===== src/rtl/conv_mdc_dst_collector.sv =====
// conv_mdc_dst_collector: buffers conv_mdc results in a FWFT FIFO, counts a job and pulses done after drain.
// Optional stall counter built when CONV_MDC_COLLECTOR_PERF_EN is defined.
module conv_mdc_dst_collector #(
  parameter int DATA_WIDTH = 32,
  parameter int FIFO_DEPTH = 4,
  parameter int CNT_WIDTH  = 16
) (
  input  logic                    clk_i,
  input  logic                    rst_i,
  input  logic                    clear_i,
  input  logic                    start_i,
  input  logic [CNT_WIDTH-1:0]    len_i,
  input  logic                    in_valid_i,
  input  logic [DATA_WIDTH-1:0]   in_data_i,
  output logic                    in_ready_o,
  output logic                    out_valid_o,
  output logic [DATA_WIDTH-1:0]   out_data_o,
  output logic [DATA_WIDTH/8-1:0] out_strb_o,
  input  logic                    out_ready_i,
  output logic                    busy_o,
  output logic                    done_o,
  output logic [CNT_WIDTH-1:0]    cnt_o,
  output logic                    err_extra_o,
  output logic [31:0]             stall_cnt_o
);
  localparam int AW = $clog2(FIFO_DEPTH);
  localparam logic [1:0] IDLE = 2'd0, RUN = 2'd1, DRAIN = 2'd2, DONE = 2'd3;

  logic [1:0]            state, state_d;
  logic [DATA_WIDTH-1:0] mem [FIFO_DEPTH];
  logic [AW:0]           wr_ptr, rd_ptr;
  logic [CNT_WIDTH-1:0]  len_q, cnt;
  logic                  err, full, empty, push, pop, start_ok;

  assign empty       = wr_ptr == rd_ptr;
  assign full        = (wr_ptr[AW] != rd_ptr[AW]) && (wr_ptr[AW-1:0] == rd_ptr[AW-1:0]);
  assign in_ready_o  = (state == RUN) && !full;
  assign push        = in_valid_i && in_ready_o;
  assign pop         = !empty && out_ready_i;
  assign start_ok    = (state == IDLE) && start_i;
  assign out_valid_o = !empty;
  assign out_data_o  = mem[rd_ptr[AW-1:0]];
  assign out_strb_o  = '1;
  assign busy_o      = (state == RUN) || (state == DRAIN);
  assign done_o      = state == DONE;
  assign cnt_o       = cnt;
  assign err_extra_o = err;

  always_comb begin
    state_d = state;
    case (state)
      IDLE:    if (start_i) state_d = (len_i == '0) ? DONE : RUN;
      RUN:     if (push && CNT_WIDTH'(cnt + 1'b1) == len_q) state_d = DRAIN;
      DRAIN:   if (empty) state_d = DONE;
      default: state_d = IDLE;
    endcase
  end

  always_ff @(posedge clk_i or posedge rst_i) begin
    if (rst_i) begin
      state  <= IDLE;
      wr_ptr <= '0;
      rd_ptr <= '0;
      len_q  <= '0;
      cnt    <= '0;
      err    <= 1'b0;
    end else if (clear_i) begin
      state  <= IDLE;
      wr_ptr <= '0;
      rd_ptr <= '0;
      len_q  <= '0;
      cnt    <= '0;
      err    <= 1'b0;
    end else begin
      state <= state_d;
      if (push) wr_ptr <= wr_ptr + 1'b1;
      if (pop) rd_ptr <= rd_ptr + 1'b1;
      if (start_ok) len_q <= len_i;
      if (push) cnt <= cnt + 1'b1;
      else if (start_ok) cnt <= '0;
      err <= start_ok ? 1'b0 : (err | (in_valid_i && state != RUN));
    end
  end

  // storage needs no reset: occupancy is defined by the pointers alone
  always_ff @(posedge clk_i) begin
    if (push) mem[wr_ptr[AW-1:0]] <= in_data_i;
  end

`ifdef CONV_MDC_COLLECTOR_PERF_EN
  logic [31:0] stall;
  always_ff @(posedge clk_i or posedge rst_i) begin
    if (rst_i) stall <= '0;
    else if (clear_i || start_ok) stall <= '0;
    else if (busy_o && out_valid_o && !out_ready_i && stall != '1) stall <= stall + 1'b1;
  end
  assign stall_cnt_o = stall;
`else
  assign stall_cnt_o = '0;
`endif
endmodule


===== config.mk =====
export PLATFORM = ihp-sg13g2
export DESIGN_NAME = conv_mdc_dst_collector
export DESIGN_NICKNAME = d
export VERILOG_FILES = /design/src/rtl/conv_mdc_dst_collector.sv
export SDC_FILE = /design/constraint.sdc
export NUM_CORES = 1
export LEC_CHECK = 0
export BUFFER_PORTS_ARGS = -buffer_cell sg13g2_buf_2
export CORE_UTILIZATION = 25
export DETAILED_ROUTE_END_ITERATION = 8
export PLACE_DENSITY_LB_ADDON = 0.25
export SLEW_MARGIN = 10
export SYNTH_ARGS = -nofsm -noshare
export SYNTH_HDL_FRONTEND = slang
export SYNTH_SLANG_ARGS = --single-unit

===== constraint.sdc =====
create_clock -name clk_i -period 2.2 [get_ports clk_i]
set_clock_uncertainty 0.15 [all_clocks]
set_input_delay 0.44 -clock clk_i [delete_from_list [all_inputs] [get_ports clk_i]]
set_output_delay 0.44 -clock clk_i [all_outputs]
set_load 0.05 [all_outputs]

==> impl_metrics.toml, run 1 <==
[floorplan]
dieHeight_um = 280
core_um2 = 59200
taps = 0
initial_utilization_pct = 25.4
row_count = 64
die_area_um2 = 78500
boundaryPins = 143
die_w_um = 280

[timing]
relSlewSlack_pct = 85.4
setup_tns_ns = 0
setup_viol = 0
post-route-period-util_pct = 93.9
drv_fanout = 1
hold_ws_ns = 0.0896
post-route-min-period_ns = 2.07
rsz0062_at_grt = "no"
finalMaxSlewViolations = 0
tightest_slew_ns = 0.367
max_freq_ghz = 0.484
hold_viol_final = 0

[layout]
antenna_cells = 0
num-nets-final = 1022
layout-drive-gt1-share_pct = 18.4
final_common_cell = "dfrbpq_1"
area_growth_pct = 23.3
layout_common_cells = "169 x dfrbpq_1, 133 x mux2_1, 132 x tiehi"

[clocking]
clock_latency_ns = 0.38
cts_setup_buffers = 0
cts_buffers = 49
ctsHtreeMaxLevel = 5
cts-root-buf = "buf_8"
clk_pin_slew_ns = 0.03
cts_tree = "done"
clock_sinks = 169
ctsLongestPathBuffers = 3

[placement]
globalplace.congestion = 0.493
port_buffers = 106
post-dp-hpwl_mm = 22.7

[critical_path]
arrival_ns = 1.48
required_ns = 1.61
crit_type = "reg -> out"
critPathLaunchType = "flip-flop"
r2r_cells = 6
crit_fanout = 8
crit_path_end_kind = "output pin"

[logic_synthesis]
yosys_warnings = 1
synth.largest_area_cell = "dfrbpq_1"
synth_top_area_share_pct = 55.1
syn_area_um2 = 15000
yosysSeqAreaShare_pct = 55.1
syn_avg_cell_area_um2 = 22.5
synth_seq_cells = 169
synth_area_leaders = "dfrbpq_1 55%, mux2_1 16%, mux4_1 8.1%"
synth.distinct_cells = 34
syn_inst = 669

[global_routing]
grt_pass1_wl_mm = 44.1
grt_overflow = 0
grt_pass1_vias = 6012
grtUsageTotal_pct = 5.04
grt_start_max_net_pins = 17
antenna_found_initial = 0

[route]
drt-total-wl_mm = 29.8
ant_nets = 0
drtIter0Drc = 199
dr.pass1.iters = 4
drc = 0
vias = 5419
wire_per_inst_um = 30.6
avgViaCountPerCell = 5.56

[worst_hold_path]
whs_path_depth = 3
min_path_type = "in -> reg"

[outcome]
status = "finished, violations left"
violations = "max-fanout violations"

[job]
maxCapViolations = 0

[power]
p_per_area_nw_per_um2 = 509
power.leakage_nw = 2650
peakVddDrop_mv = 3.68
power by group:
part | total (W) | internal (W) | switching (W)
combinational | 0.00136 | 0.000599 | 0.000766
sequential | 0.00485 | 0.00471 | 0.000143
clock | 0.00322 | 0.00217 | 0.00104
total | 0.00943 | 0.00748 | 0.00195
registers in the layout, indices dropped and copies added (netlist names):
| signal | cells |
|---|---|
| mem | 128 |
| wr_ptr | 3 |
| len_q | 16 |
| state | 2 |
| cnt_o | 16 |
| rd_ptr | 3 |
| err_extra_o | 1 |
layer usage:
metal   vias to the layer above  GRT usage (%)  wire (um)
Metal4                        0              0         98
Metal3                       24           8.57      13600
Metal5                        -              0          0
Metal1                     2949              -          -
Metal2                     2446           11.9      16100
worst paths after layout:
kind | to | from | slack (ns)
setup / recovery | out_data_o[24] | rd_ptr[0]$_DFFE_PP0P_ | 0.13
hold / removal | len_q[12]$_DFFE_PP0P_ | len_i[12] | 0.09
setup reg to reg | state[1]$_DFFE_PP0P_ | cnt_o[2]$_DFFE_PP0P_ | 0.34
hold reg to reg | len_q[4]$_DFFE_PP0P_ | len_q[4]$_DFFE_PP0P_ | 0.16
max in group asynchronous | cnt_o[8]$_DFFE_PP0P_ | rst_i | 1.18
min in group asynchronous | cnt_o[2]$_DFFE_PP0P_ | rst_i | 0.26
Yosys cell counts:
cell type  count
buf_4          7
a21o_1         3
xnor2_1       16
mux2_1       133
o21ai_1       30
dfrbpq_1     169
tiehi          1
a21oi_1       29
and3_1         6
inv_1         12
nor2b_1        9
buf_2         22
nand2b_1       6
nor2_1        23
xor2_1         6
nor4_1         4
nor3_2         3
mux4_1        32
or2_1          1
buf_8          2
and4_1         3
or3_1          3
a221oi_1       1
nand4_1        6
nand3b_1       5
nand2_1       45
tielo          1
nand3_1       16
nor4_2         2
nor2_2         1
nor3_1         8
a22oi_1        5
buf_1         55
and2_1         4
logic make-up (layout without fill, tap and decap cells):
family,Yosys count,in the layout,share of synthesized area (%)
flip-flops,169,169,55.1
AO/OA/AOI/OAI,68,68,4.27
AND/OR/NAND/NOR,145,145,8.83
multiplexers,165,165,24.2
XOR/XNOR,22,22,2.13
other,2,164,0.0966
buffers and inverters,98,242,5.41
cell type report:
type	count	area (um^2)
inverter	12	65.3
sequential	169	8280
tie	164	1190
clock buffer	49	1500
fill	3845	40700
timing repair buffer	172	1520
multi-input combinational	400	5920
clock inverter	9	49.0
repair_timing:
item | in CTS | in global routing
endpoints found under the setup margin | 0 | 20
hold buffers | 0 | 0
resized for setup | 0 | 5
critical path, cell delays in order, from the launching register on:
cell	delay, ns
dfrbpq_1	0.23
buf_1	0.22
buf_4	0.24
mux4_1	0.26
buf_2	0.14
metrics by stage:
step	instance area, um^2	utilization [%]	setup slack [ns]	total power [W]	std cells
final	18500	31.3	0.135	0.00943	975
after global routing	18500	31.3	0.00528	0.00977	975
after CTS	18500	31.3	0.0229	0.00951	975
after detailed placement	17000	28.6	0.349	0.00627	917
after global placement	17000	28.6	0.394	0.00627	917
after floorplan	16200	-	0.466	0.00591	831
Note: power is estimated with default switching activity, not from simulation.
==> inputs of run 2 (changes only) <==
ABC_AREA = 1   (was not set)
==> run 2 against run 1 <==
Net effect: the run still ends with max-fanout violations unresolved; clock power about the same; critical path depth rose by 10; combinational power is 15% higher; final cell count grew 31%; critical path type is now reg -> reg; largest power group unchanged.
==> impl_metrics.toml, run 2 <==
[timing]
tightest_slew_ns = 0.279
setup_ws_ns = 0.105
hold_viol_final = 0
post-route-min-period_ns = 2.09
setup_viol = 0
drv_fanout = 1
setup_tns_ns = 0
finalMaxSlewViolations = 0
relSlewSlack_pct = 88.9
max_freq_ghz = 0.477
rsz0062_at_grt = "yes"
post-route-period-util_pct = 95.2

[route]
drtIter0Drc = 211
avgViaCountPerCell = 5.26
drc = 0
dr.pass1.iters = 4
ant_nets = 0
wire_per_inst_um = 24.4
vias = 6743
drt-total-wl_mm = 31.3

[logic_synthesis]
synth_top_flop_cell = "dfrbpq_1"
syn_avg_cell_area_um2 = 15.5
yosysSeqAreaShare_pct = 56.3
synth.largest_area_cell = "dfrbpq_1"
syn_inst = 951
syn_area_um2 = 14700
synthTopCellsByCount = "203 x nand2_1, 169 x dfrbpq_1, 131 x o21ai_1"
synth.distinct_cells = 24
synth_area_leaders = "dfrbpq_1 56%, nand2_1 10%, o21ai_1 8.1%"
synth_top_area_share_pct = 56.3
synth_seq_cells = 169
yosys_warnings = 1
yosysMostFrequentCell = "nand2_1"

[layout]
layout_common_cells = "203 x nand2_1, 168 x dfrbpq_1, 132 x tiehi"
antenna_cells = 0
post-route-util_pct = 32.1
largest_reg_flops = 128
area.sequential_um2 = 8280
area_growth_pct = 25.7
final_common_cell = "nand2_1"
multi_input_area_um2 = 5320
fin_area_um2 = 18500
layout.cells.non_filler = 1282
num-nets-final = 1329
nFillCells = 3844
layout-drive-gt1-share_pct = 15.0

[clocking]
clock_latency_ns = 0.37
clk_pin_slew_ns = 0.03
clock_sinks = 169
cts-root-buf = "buf_8"
cts_buffers = 49
ctsLongestPathBuffers = 3
cts_tree = "done"
ctsHtreeMaxLevel = 5

[global_routing]
grt_overflow = 0
antenna_found_initial = 0
grt_pass1_vias = 7135
grt_start_max_net_pins = 17
grt_pass1_wl_mm = 47.9
grtUsageTotal_pct = 5.38

[critical_path]
crit_type = "reg -> reg"
crit_path_end_kind = "flip-flop"
path_buf_inv = 1
slowest_stage = "dfrbpq_1"
cp-startpoint = "cnt_o[1]$_DFFE_PP0P_"
crit_family = "simple AND/OR/NAND/NOR gates"
critPathLaunchType = "flip-flop"
reg2reg_setup_slack_ns = 0.11
required_ns = 2.30
r2r_start = "cnt_o[1]$_DFFE_PP0P_"
cpPeakStageDelay_ns = 0.23
arrival_ns = 2.19
crit_path_cell_trace = "nand3_1 -> nor3_2 -> nand4_1 -> buf_2 -> nor3_2 -> nand4_1 -> nand2b_1 -> nand2_2 -> xnor2_1 -> a21oi_2 -> nand3_1 -> nand2_2 -> nand2_2 -> a21oi_2"
cpMostUsedCell = "nand2_2"
crit_fanout = 5

[power]
power.leakage_nw = 2520
peakVddDrop_mv = 4.23
p_per_area_nw_per_um2 = 533

[outcome]
status = "finished, violations left"
violations = "max-fanout violations"

[placement]
globalplace.congestion = 0.483
place_inst = 1223
post-dp-hpwl_mm = 24.1
port_buffers = 106
place_area_um2 = 16900
post-place-ws_ns = 0.0471

[floorplan]
dieHeight_um = 278
taps = 0
boundaryPins = 143
die_w_um = 278
row_count = 63
core_um2 = 57600
die_area_um2 = 77100
initial_utilization_pct = 25.5

[job]
maxCapViolations = 0

[worst_hold_path]
min-delay-start = "clear_i"
min_path_type = "in -> reg"
## run 2: area by class of cell
| class | count | share of cell area [%] |
|---|---|---|
| tie cells | 164 | 6.43 |
| clock inverters | 9 | 0.265 |
| inverters | 76 | 2.25 |
| repair buffers | 205 | 9.44 |
| clock buffers | 49 | 8.13 |
| multi-input cells | 610 | 28.7 |
| flip-flops and latches | 169 | 44.8 |
## run 2: worst paths after layout
kind	endpoint	cells after the start
worst max-delay path	state[1]$_DFFE_PP0P_	14
worst min-delay path	state[1]$_DFFE_PP0P_	2
worst max register to register	state[1]$_DFFE_PP0P_	14
worst min register to register	mem[1][1]$_DFFE_PP_	2
max in group asynchronous	len_q[1]$_DFFE_PP0P_	4
min in group asynchronous	state[1]$_DFFE_PP0P_	2
## run 2: what timing repair did
item,4_1_cts,5_1_grt
pin swaps,0,1
hold buffers,0,0
resized for setup,4,9
setup buffers,0,1
endpoints found under the setup margin,28,15
## run 2: routing by layer
metal | share of wire [%] | wire length, um | global-route usage, %
Metal4 | 1.3 | 397 | 0.0447
Metal3 | 46 | 14300 | 9.16
Metal2 | 53 | 16600 | 12.6
Metal5 | 0 | 0 | 0
## run 2: logic make-up after synthesis
| family | count (synthesis) | synth area share (%) |
|---|---|---|
| simple gates | 319 | 16.8 |
| compound gates | 269 | 17.1 |
| buf+inv | 170 | 7.56 |
| flops | 169 | 56.3 |
| xor+xnor | 22 | 2.17 |
| other cells | 2 | 0.0987 |
## run 2: stage by stage
step / hold slack, ns / power, W
after floorplan: 0.118 / 0.00623
after global placement: 0.119 / 0.00668
after detailed placement: 0.131 / 0.00670
after CTS: 0.0594 / 0.00995
after global routing: 0.0575 / 0.0103
final: 0.0921 / 0.00985
## run 2: power by group
group | switching, W | internal (W)
clock network | 0.00104 | 0.00217
registers | 0.000184 | 0.00490
logic | 0.00108 | 0.000476
total | 0.00230 | 0.00755
==> inputs of run 3 (changes only) <==
clock period = 2.3 ns   (was 2.2 ns; I/O delays follow)
==> run 3 against run 2 <==
Net effect: total power down 4.3%; register-to-register slack gained 0.15 ns; die area unchanged; combinational power down 5%; via count decreased by 1.2%; the flow still finishes with violations (max-fanout violations); count of clock-buffer cells in the layout unchanged; clock power decreased by 4%; sequential share of layout area about the same; highest routed layer unchanged; global-route usage shrank 0.15 points; non-clock buffer count is 2 higher; critical path type is now reg -> out; largest cell class unchanged; core utilization about the same.
==> impl_metrics.toml, run 3 (synthesized netlist as in run 2, its figures left out) <==
[power]
peakVddDrop_mv = 4.84
p_comb_share_pct = 15.7
finalPower_w = 0.00943
power.leakage_nw = 2520
swShare_pct = 23.4
p_int_w = 0.00722
pwr-share-seq_pct = 51.5
clkPwrFrac_pct = 32.7
p_switching_w = 0.00221
p_per_area_nw_per_um2 = 510

[floorplan]
initial_utilization_pct = 25.5
taps = 0
boundaryPins = 143
dieHeight_um = 278
die_w_um = 278
core_um2 = 57600
row_count = 63
die_area_um2 = 77100

[critical_path]
crit_type = "reg -> out"
r2r_start = "cnt_o[1]$_DFFE_PP0P_"
slowest_stage = "buf_1"
crit_path_cell_trace = "buf_1 -> buf_1 -> buf_1 -> a21oi_1 -> a22oi_1 -> buf_2"
arrival_ns = 1.52
path_buf_inv = 4
crit_family = "buffers and inverters"
crit_fanout = 8
cpMostUsedCell = "buf_1"
r2r_cells = 13
reg2reg_setup_slack_ns = 0.26
critPathLaunchType = "flip-flop"
required_ns = 1.69
cpPeakStageDelay_ns = 0.23
r2r_end = "state[1]$_DFFE_PP0P_"
crit_path_end_kind = "output pin"

[timing]
post-route-min-period_ns = 2.13
max_freq_ghz = 0.469
drv_fanout = 1
relSlewSlack_pct = 90.2
tightest_slew_ns = 0.247
hold_viol_final = 0
setup_viol = 0
post-route-period-util_pct = 92.6
setup_ws_ns = 0.170
rsz0062_at_grt = "no"
finalMaxSlewViolations = 0
setup_tns_ns = 0

[placement]
post-dp-hpwl_mm = 23.9
port_buffers = 106
place_area_um2 = 16900
post-place-ws_ns = 0.168
globalplace.congestion = 0.475

[route]
wire_per_inst_um = 24.1
avgViaCountPerCell = 5.19
vias = 6665
drc = 0
dr.pass1.iters = 4
drtIter0Drc = 223
ant_nets = 0
drt-total-wl_mm = 30.9

[worst_hold_path]
whs_path_depth = 2
min_path_type = "in -> reg"
min-delay-start = "clear_i"
holdPathEnd = "state[1]$_DFFE_PP0P_"

[layout]
area.sequential_um2 = 8280
multi_input_area_um2 = 5320
fin_area_um2 = 18500
nFillCells = 3900
post-route-util_pct = 32.1
area_growth_pct = 25.7
final_common_cell = "nand2_1"
largest_reg_flops = 128
layout-drive-gt1-share_pct = 14.6
num-nets-final = 1331
antenna_cells = 0
layout_common_cells = "203 x nand2_1, 169 x dfrbpq_1, 132 x tiehi"

[job]
maxCapViolations = 0

[clocking]
clock_latency_ns = 0.37
holdBufCountCts = 0
clock_sinks = 169
clk_pin_slew_ns = 0.03
cts-root-buf = "buf_8"
ctsHtreeMaxLevel = 5
cts_tree = "done"
ctsLongestPathBuffers = 3
cts_buffers = 49

[outcome]
status = "finished, violations left"
violations = "max-fanout violations"

[global_routing]
grtUsageTotal_pct = 5.22
grt_overflow = 0
grt_start_max_net_pins = 17
antenna_found_initial = 0
grt_pass1_wl_mm = 46.3
grt_pass1_vias = 6984
## run 3: cell type report
cell class | count | share of cell area [%]
Clock inverter | 9 | 0.265
Tie cell | 164 | 6.44
Sequential cell | 169 | 44.8
Timing Repair Buffer | 207 | 9.41
Multi-Input combinational cell | 610 | 28.7
Clock buffer | 49 | 8.13
Inverter | 76 | 2.24
## run 3: how the worst max path moves through the flow
stage                          startpoint              endpoint  depth (start not counted)
floorplan            cnt_o[0]$_DFFE_PP0P_  state[1]$_DFFE_PP0P_                         14
global placement     cnt_o[1]$_DFFE_PP0P_  state[1]$_DFFE_PP0P_                         13
detailed placement   cnt_o[1]$_DFFE_PP0P_  state[1]$_DFFE_PP0P_                         13
CTS                 rd_ptr[0]$_DFFE_PP0P_        out_data_o[12]                          6
global route         cnt_o[1]$_DFFE_PP0P_  state[1]$_DFFE_PP0P_                         14
finish              rd_ptr[1]$_DFFE_PP0P_         out_data_o[1]                          6
## run 3: power groups by stage
| stage | sequential, W | combinational (W) | clock (W) |
|---|---|---|---|
| 6_report | 0.00486 | 0.00148 | 0.00309 |
| 5_1_grt | 0.00491 | 0.00164 | 0.00329 |
| 4_1_cts | 0.00487 | 0.00151 | 0.00316 |
| 3_5_place_dp | 0.00490 | 0.00151 | 0 |
| 3_3_place_gp | 0.00490 | 0.00149 | 0 |
| 2_1_floorplan | 0.00486 | 0.00109 | 0 |
## run 3: timing repair
| item | CTS | global route |
|---|---|---|
| resized for setup | 0 | 6 |
| setup buffers | 0 | 1 |
| setup endpoints to repair | 0 | 13 |
## run 3: layer usage
metal | vias up | share of wire, % | global-route usage [%] | wire length (um)
Metal1 | 3733 | - | - | -
Metal2 | 2898 | 55 | 12.5 | 17000
Metal3 | 34 | 44 | 8.72 | 13700
Metal4 | 0 | 0.70 | 0 | 216
Metal5 | - | 0 | 0 | 0
## run 3: stage by stage
step	std cells	hold WS [ns]
2_1_floorplan	1113	0.118
3_3_place_gp	1225	0.128
3_5_place_dp	1225	0.129
4_1_cts	1283	0.0953
5_1_grt	1284	0.0929
6_report	1284	0.119
